## src/rtl/lane_permute_fifo.sv

```systemverilog
// Lane-permutation stage: splits a word into lanes, applies a per-beat
// pass/reverse/rotate permutation and queues the result in a small FIFO.
module lane_permute_fifo #(
  parameter int LANE_W = 8,
  parameter int LANES  = 2,
  parameter int DEPTH  = 2,
  parameter int AMT_W  = $clog2(LANES)
) (
  input  logic                           CLK,
  input  logic                           ASYNCRESETN,
  input  logic                           in_valid,
  output logic                           in_ready,
  input  logic [LANE_W*LANES-1:0]        in_data,
  input  logic [1:0]                     in_mode,
  input  logic [AMT_W-1:0]               in_amt,
  output logic                           out_valid,
  input  logic                           out_ready,
  output logic [LANE_W*LANES-1:0]        out_data,
  output logic [$clog2(DEPTH+1)-1:0]     level
);

  localparam int DATA_W = LANE_W * LANES;
  localparam int PTR_W  = (DEPTH > 1) ? $clog2(DEPTH) : 1;
  localparam int LVL_W  = $clog2(DEPTH + 1);

  typedef enum logic [1:0] {
    MODE_PASS = 2'd0,
    MODE_REV  = 2'd1,
    MODE_ROTL = 2'd2,
    MODE_ROTR = 2'd3
  } mode_e;

  // Rotations are done as a right shift of the word concatenated with itself;
  // a rotate-left by a lanes is a rotate-right by LANES-a lanes.
  logic [2*DATA_W-1:0] dbl_word;
  logic [31:0]         amt_mod;
  logic [31:0]         shift_r;
  logic [31:0]         shift_l;
  logic [DATA_W-1:0]   rev_word;
  logic [DATA_W-1:0]   rotl_word;
  logic [DATA_W-1:0]   rotr_word;
  logic [DATA_W-1:0]   perm_word;

  assign dbl_word  = {in_data, in_data};
  assign amt_mod   = 32'(in_amt) % 32'(LANES);
  assign shift_r   = amt_mod * 32'(LANE_W);
  assign shift_l   = (32'(LANES) - amt_mod) * 32'(LANE_W);
  assign rotr_word = DATA_W'(dbl_word >> shift_r);
  assign rotl_word = DATA_W'(dbl_word >> shift_l);

  for (genvar g = 0; g < LANES; g++) begin : g_rev
    assign rev_word[g*LANE_W +: LANE_W] = in_data[(LANES-1-g)*LANE_W +: LANE_W];
  end

  always_comb begin
    perm_word = in_data;
    case (mode_e'(in_mode))
      MODE_PASS: perm_word = in_data;
      MODE_REV:  perm_word = rev_word;
      MODE_ROTL: perm_word = rotl_word;
      MODE_ROTR: perm_word = rotr_word;
      default:   perm_word = in_data;
    endcase
  end

  // Handshake: a beat transfers on a rising edge where valid and ready are both
  // high; valid holds its beat stable until then. in_ready depends on stored
  // occupancy only, so a pop on a full FIFO frees a slot from the next cycle.
  logic [DATA_W-1:0] mem [DEPTH];
  logic [PTR_W-1:0]  wr_ptr;
  logic [PTR_W-1:0]  rd_ptr;
  logic [LVL_W-1:0]  level_q;
  logic              push;
  logic              pop;

  assign in_ready  = (level_q < LVL_W'(DEPTH));
  assign out_valid = (level_q != '0);
  assign out_data  = mem[rd_ptr];
  assign level     = level_q;
  assign push      = in_valid & in_ready;
  assign pop       = out_valid & out_ready;

  function automatic logic [PTR_W-1:0] next_ptr(input logic [PTR_W-1:0] p);
    if (p == PTR_W'(DEPTH - 1)) return '0;
    return p + PTR_W'(1);
  endfunction

  always_ff @(posedge CLK or negedge ASYNCRESETN) begin
    if (!ASYNCRESETN) begin
      for (int i = 0; i < DEPTH; i++) mem[i] <= '0;
      wr_ptr  <= '0;
      rd_ptr  <= '0;
      level_q <= '0;
    end else begin
      if (push) begin
        mem[wr_ptr] <= perm_word;
        wr_ptr      <= next_ptr(wr_ptr);
      end
      if (pop) rd_ptr <= next_ptr(rd_ptr);
      case ({push, pop})
        2'b10:   level_q <= level_q + LVL_W'(1);
        2'b01:   level_q <= level_q - LVL_W'(1);
        default: level_q <= level_q;
      endcase
    end
  end

endmodule

```

## config.mk

```make
export PLATFORM = ihp-sg13g2
export DESIGN_NAME = lane_permute_fifo
export DESIGN_NICKNAME = d
export VERILOG_FILES = /design/src/rtl/lane_permute_fifo.sv
export SDC_FILE = /design/constraint.sdc
export NUM_CORES = 1
export LEC_CHECK = 0
export BUFFER_PORTS_ARGS = -buffer_cell sg13g2_buf_2
export CAP_MARGIN = 20
export CORE_UTILIZATION = 54
export CTS_CLUSTER_SIZE = 8
export DETAILED_ROUTE_END_ITERATION = 16
export PLACE_DENSITY = 0.9
export SETUP_SLACK_MARGIN = 0.1
export SLEW_MARGIN = 20
export SYNTH_ARGS = -nofsm -noshare
export SYNTH_HDL_FRONTEND = slang
export SYNTH_SLANG_ARGS = --single-unit
```

## constraint.sdc

```tcl
create_clock -name CLK -period 1.1 [get_ports CLK]
set_input_delay 0.11 -clock CLK [delete_from_list [all_inputs] [get_ports CLK]]
set_output_delay 0.11 -clock CLK [all_outputs]
set_load 0.02 [all_outputs]
```

==> impl_results.md, run 1 <==
- Outcome: completed
- Max-Cap Viols: 0
- Core ar.: about 0.0058 mm^2
- Worst Skew: 0.00392 ns
- Most frequent cells in the layout: mux2_1, buf_2, dfrbpq_1
- Pwr Density: 1470 mW/mm^2
- Core Util, Final: 65.0%
- GPL Wtd Cong: 0.497
- Grt Metal4 use: 0%
- Data arrival, critical path: 0.84 ns
- Total GRT Usage: about 6.3%
- GR Util Metal2: 16.5%
- Final setup fails: 0
- Required @ worst endpoint: 0.99 ns
- Area Growth Syn to Fin: 16.8%
- H-tree depth: 3
- DR WL Metal4: 25 um
- Slew headroom: between 80% and 90%
- First drt pass iteration count: 4
- Via count: 1129
- Vias in the first global route: about 1.2k
- Initial antenna violation count: 0
- Final hold vios: 0
- Share of layout cells above drive strength 1: roughly a third
- Post-synthesis sequential area ratio: 54.3%
- Crit Path Max Fanout: 6
- Yosys cell types: 18
- Fmax: 1060 MHz
- Synthesized cell area: 0.00325 mm^2
- ANT nets after route: 0
- First-pass GRT wire length: 8.34 mm
- Commonest non-fill, non-tap cell in the layout: mux2_1
- Port bufs: between 40 and 50
- Final slew viol count: 0
- Via density: 6.04
- Die height: 113 um
- # rows: 20
- Seq cells post-synth: 36
- Post-Route WL: 5.46 mm
- Final min period: 0.946 ns
- Layout Cells excl Fill: 187
- Syn_nets: 146
- Clock latency on the worst-skew pair: 0.22 ns
- Metal2 wire length: between 3 and 4 mm
- Metal3 wire length: approximately 2.4 mm
- Die area: 0.0127 mm^2
- Net count reported at finish: 208
- Hold/Removal Path Class: input port to flip-flop
- Setup TNS: 0 ns
- Initial core utilization: 55.6%
- Critical Path Start Type: flip-flop
- Leakage power: 0.159 uW
- # hold bufs at CTS: 0
- Post-route clock period utilization: 86.0%
- Combinational share of power: between 30 and 40%
- DP Cell Count: roughly 170
- Pint: 4150 uW
- Pins over their fanout limit: 0
- Total grt overflow: 0
- I/O pins: 43
- RSZ-0062 raised after global routing: no
- CTS Buf Count: 9
- Die Width: 113 um
- Pin count of the biggest net entering global routing: 9
- DR WL/cell: a little under 30 um
- Tapcells: 0
- Diode count: 0
- Worst setup EP type: output pin
- Sequential share of power: 52.8%
- CTS root buf: buf_4
- Placed wire-length estimate: 4.38 mm
- Clock Sinks: 36
- Syn. warnings: 1
- DRC: 0
- CTS tree: done
- Mean Syn Cell Area: 26.4 um^2
- Worst-Margin Slew: around 0.25 ns
- Grt peak-use layer: Metal2
- Syn Inst Count: about 120
- DRT iter0 DRCs: 32
- Sw frac: 25.6%
- Clock buffer depth: 2
- Sw power: about 1400 uW
- Grt Metal3 use: 9.45%
- Clk pwr share: between 10% and 20%
- Crit Path Class: flip-flop to output pin
- Worst vdd ir: between 8 and 9 mV
- CTS clk-pin slew, worst paths: about 0.040 ns
power by group through the flow:
stage          registers, uW  logic (uW)  clock network (uW)
2_1_floorplan           2870        1440                   0
3_3_place_gp            2930        1940                   0
3_5_place_dp            2970        1980                   0
4_1_cts                 2960        2010                 621
5_1_grt                 3000        2170                 676
6_report                2950        2030                 611
sequential cells by signal (all words and copies together) (netlist names):
register  flops
level         2
mem          32
rd_ptr        1
wr_ptr        1
metal layers:
layer	vias to the layer above	part of all wire, %
Metal1	596	-
Metal2	525	56
Metal5	-	0
Metal4	0	0.46
Metal3	8	43
kinds of logic after synthesis:
group / Yosys count / synth area share (%)
DFF: 36 / 54.3
xor gates and xnor gates: 3 / 1.34
and+or+nand+nor: 7 / 2.12
muxes: 66 / 37.2
buffers and inverters: 9 / 4.47
AOI/OAI and AO/OA: 2 / 0.613
critical path, stage by stage (launching register included):
cell and delay (ns):
dfrbpq_2 0.21, buf_4 0.13, mux2_1 0.18, buf_2 0.11
metrics by stage:
stage | cell area, um^2 | setup slack, ns | power [uW] | hold slack (ns)
floorplan | 3250 | 0.123 | 4310 | 0.207
finish | 3800 | 0.154 | 5580 | 0.0979
CTS | 3780 | 0.0828 | 5590 | 0.0958
global route | 3800 | 0.103 | 5850 | 0.0903
global placement | 3610 | 0.161 | 4870 | 0.292
detailed placement | 3610 | 0.120 | 4950 | 0.310
layout make-up:
type	count	area [um^2]
fillers	260	2050
multi-input cells	78	1340
flip-flops and latches	36	1770
clock inverters	4	21.8
repair buffers	58	526
clock buffers	9	131
inverters	2	10.9
path summary, 6_finish.rpt:
path	from	endpoint	slack, ns	depth (start not counted)
max	rd_ptr	out_data[1]	0.15	3
max in group asynchronous	ASYNCRESETN	level[0]	0.69	2
max reg2reg	level[1]	mem[4]	0.17	4
min reg2reg	mem[2]	mem[2]	0.32	1
min	in_valid	level[1]	0.1	3
min in group asynchronous	ASYNCRESETN	mem[13]	0.12	1
Yosys cell counts:
| cell type | n | area, um^2 |
|---|---|---|
| a22oi_1 | 1 | 10.8 |
| nor2_2 | 1 | 10.9 |
| nand2b_1 | 1 | 9.07 |
| inv_1 | 2 | 10.9 |
| mux2_2 | 6 | 120 |
| o21ai_1 | 1 | 9.07 |
| or2_1 | 1 | 9.07 |
| buf_16 | 1 | 45.4 |
| nand3_1 | 1 | 9.07 |
| buf_4 | 1 | 14.5 |
| buf_8 | 2 | 47.2 |
| nand2_1 | 1 | 7.26 |
| dfrbpq_1 | 36 | 1760 |
| xnor2_1 | 3 | 43.5 |
| nor2b_1 | 1 | 9.07 |
| nand2b_2 | 1 | 14.5 |
| mux2_1 | 60 | 1090 |
| buf_2 | 3 | 27.2 |
timing repair:
item	in CTS	in global routing
setup buffers	0	1
endpoints found under the setup margin	12	20
gates resized for setup	3	2
hold endpoints to repair	0	0
Power figures use the tool's default switching activity.
==> inputs of run 2 (changes only) <==
- PLACE_DENSITY: 0.9 -> 0.92
==> run 2 against run 1 <==
Against the previous run:
- worst setup slack got worse by 0.0095 ns
- non-clock buffer count is 1 higher
- critical path depth unchanged
- sequential power barely moved
- combinational power is essentially flat
- register-to-register slack barely moved
- hold slack improved by 0.0015 ns
- die area unchanged
- design area decreased by 0.19%
- largest power group unchanged
==> impl_results.md, run 2 (same netlist as run 1, synthesis figures left out) <==
- Pin count of the biggest net entering global routing: 9 (unchanged)
- Setup TNS: 0 ns (unchanged)
- Required @ worst endpoint: 0.99 ns (about the same)
- Port bufs: 42 (unchanged)
- Max FFs per register: 32 (unchanged)
- Initial antenna violation count: 0 (unchanged)
- Final min period: 0.955 ns (+0.00946 ns)
- Worst-Margin Slew: 0.227 ns (-0.0245 ns)
- Critical Path Start Type: flip-flop
- Core Util, Final: 64.8% (-0.12 points)
- Outcome: completed
- Worst Skew: 0.00614 ns (+0.00222 ns)
- Fmax: 1050 MHz (-0.99%)
- Worst setup EP type: output pin
- Vias in the first global route: 1278 (+3.3%)
- Diode count: 0 (unchanged)
- Total GRT Usage: 6.43% (+0.17 points)
- Share of layout cells above drive strength 1: 36.2% (+1.4 points)
- Commonest non-fill, non-tap cell in the layout: mux2_1
- Tapcells: 0 (unchanged)
- CTS clk-pin slew, worst paths: 0.04 ns (about the same)
- Clock Sinks: 36 (unchanged)
- Post-route clock period utilization: 86.9% (+0.86 points)
- FILL cells: 286 (+10%)
- Total grt overflow: 0 (unchanged)
- Leakage power: 0.153 uW (-3.7%)
- Biggest register: mem
- Core ar.: 0.00584 mm^2 (unchanged)
- DRC: 0 (unchanged)
- Hold/Removal Path Class: input port to async pin
- # rows: 20 (unchanged)
- Via density: 6.01 (-0.53%)
- DRT iter0 DRCs: 51 (+59%)
- Die Width: 113 um (unchanged)
- Final slew viol count: 0 (unchanged)
- Post-Route WL: 5.61 mm (+2.6%)
- GPL Wtd Cong: 0.492 (-0.97%)
- I/O pins: 43 (unchanged)
- Placed wire-length estimate: 4.62 mm (+5.4%)
- Pins over their fanout limit: 0 (unchanged)
- Data arrival, critical path: 0.85 ns (about the same)
- Die area: 0.0127 mm^2 (unchanged)
- Max-Cap Viols: 0 (unchanged)
- H-tree depth: 3 (unchanged)
- First-pass GRT wire length: 8.69 mm (+4.1%)
- DR WL/cell: 29.8 um (+2.1%)
- First drt pass iteration count: 4 (unchanged)
- Most frequent cells in the layout: mux2_1, buf_2, dfrbpq_1
- DP Cell Count: 174 (+0.58%)
- Worst vdd ir: 8.45 mV (-4.5%)
- Layout Cells excl Fill: 188 (+0.53%)
- R2R Setup Slk: 0.17 ns (about the same)
- Via count: 1129 (unchanged)
- Die height: 113 um (unchanged)
- Area Growth Syn to Fin: 16.6%
- CTS tree: done
- Clock buffer depth: 2 (unchanged)
- Crit Path Class: flip-flop to output pin
- ANT nets after route: 0 (unchanged)
- CTS Buf Count: 9 (unchanged)
- Slew headroom: 91.0% (+0.98 points)
- Final setup fails: 0 (unchanged)
- Pwr Density: 1460 mW/mm^2 (-0.57%)
- Initial core utilization: 55.6% (unchanged)
- RSZ-0062 raised after global routing: yes
- Net count reported at finish: 209 (+0.48%)
- Crit Path Max Fanout: 6 (unchanged)
- Final hold vios: 0 (unchanged)
- Clock latency on the worst-skew pair: 0.22 ns (about the same)
- CTS root buf: buf_4
run 2: cell count changes in the layout (fill, tap and decap cells not counted), sizes merged:
| cell | before | now |
|---|---|---|
| buf | 67 | 68 |
run 2: worst paths after layout:
check	start	end	cells after the start
min in group CLK	in_valid	level[1]	3
worst max-delay path	rd_ptr	out_data[5]	3
max in group asynchronous	ASYNCRESETN	mem[0]	3
worst min-delay path	ASYNCRESETN	mem[7]	1
worst min register to register	wr_ptr	wr_ptr	1
worst max register to register	level[1]	mem[27]	4
run 2: through the flow:
stage	instance area [um^2]	total power, uW	hold WS [ns]	worst slack (ns)
CTS	3780	5580	0.0974	0.105
floorplan	3250	4310	0.207	0.123
detailed placement	3620	4970	0.309	0.105
finish	3790	5540	0.0994	0.145
global route	3790	5810	0.0892	0.0691
global placement	3620	4860	0.294	0.146
run 2: critical path, stage by stage (launching register included):
cell	delay (ns)
dfrbpq_1	0.20
buf_2	0.14
mux2_1	0.19
buf_2	0.10
run 2: layout make-up:
class / count / area (um^2) / area share, %
Clock buffer: 9 / 131 / 3.45
Multi-Input combinational cell: 78 / 1340 / 35.4
Clock inverter: 4 / 21.8 / 0.575
Sequential cell: 36 / 1760 / 46.6
Timing Repair Buffer: 59 / 521 / 13.7
Inverter: 2 / 10.9 / 0.287
run 2: metal layers:
layer	global-route usage [%]	wire, um	up-vias
Metal1	-	-	595
Metal2	16.6	3190	530
Metal3	9.94	2410	4
Metal4	0	7	0
Metal5	0	0	-
run 2: what timing repair did:
| action | in CTS | in global routing |
|---|---|---|
| setup endpoints to repair | 16 | 28 |
| resized for setup | 3 | 1 |
| hold buffers | 0 | 0 |
| pin swaps | 0 | 1 |
| setup buffers | 0 | 1 |
run 2: report_power, final:
part	switching (uW)	internal [uW]
combinational	866	1130
clock	293	310
sequential	259	2680
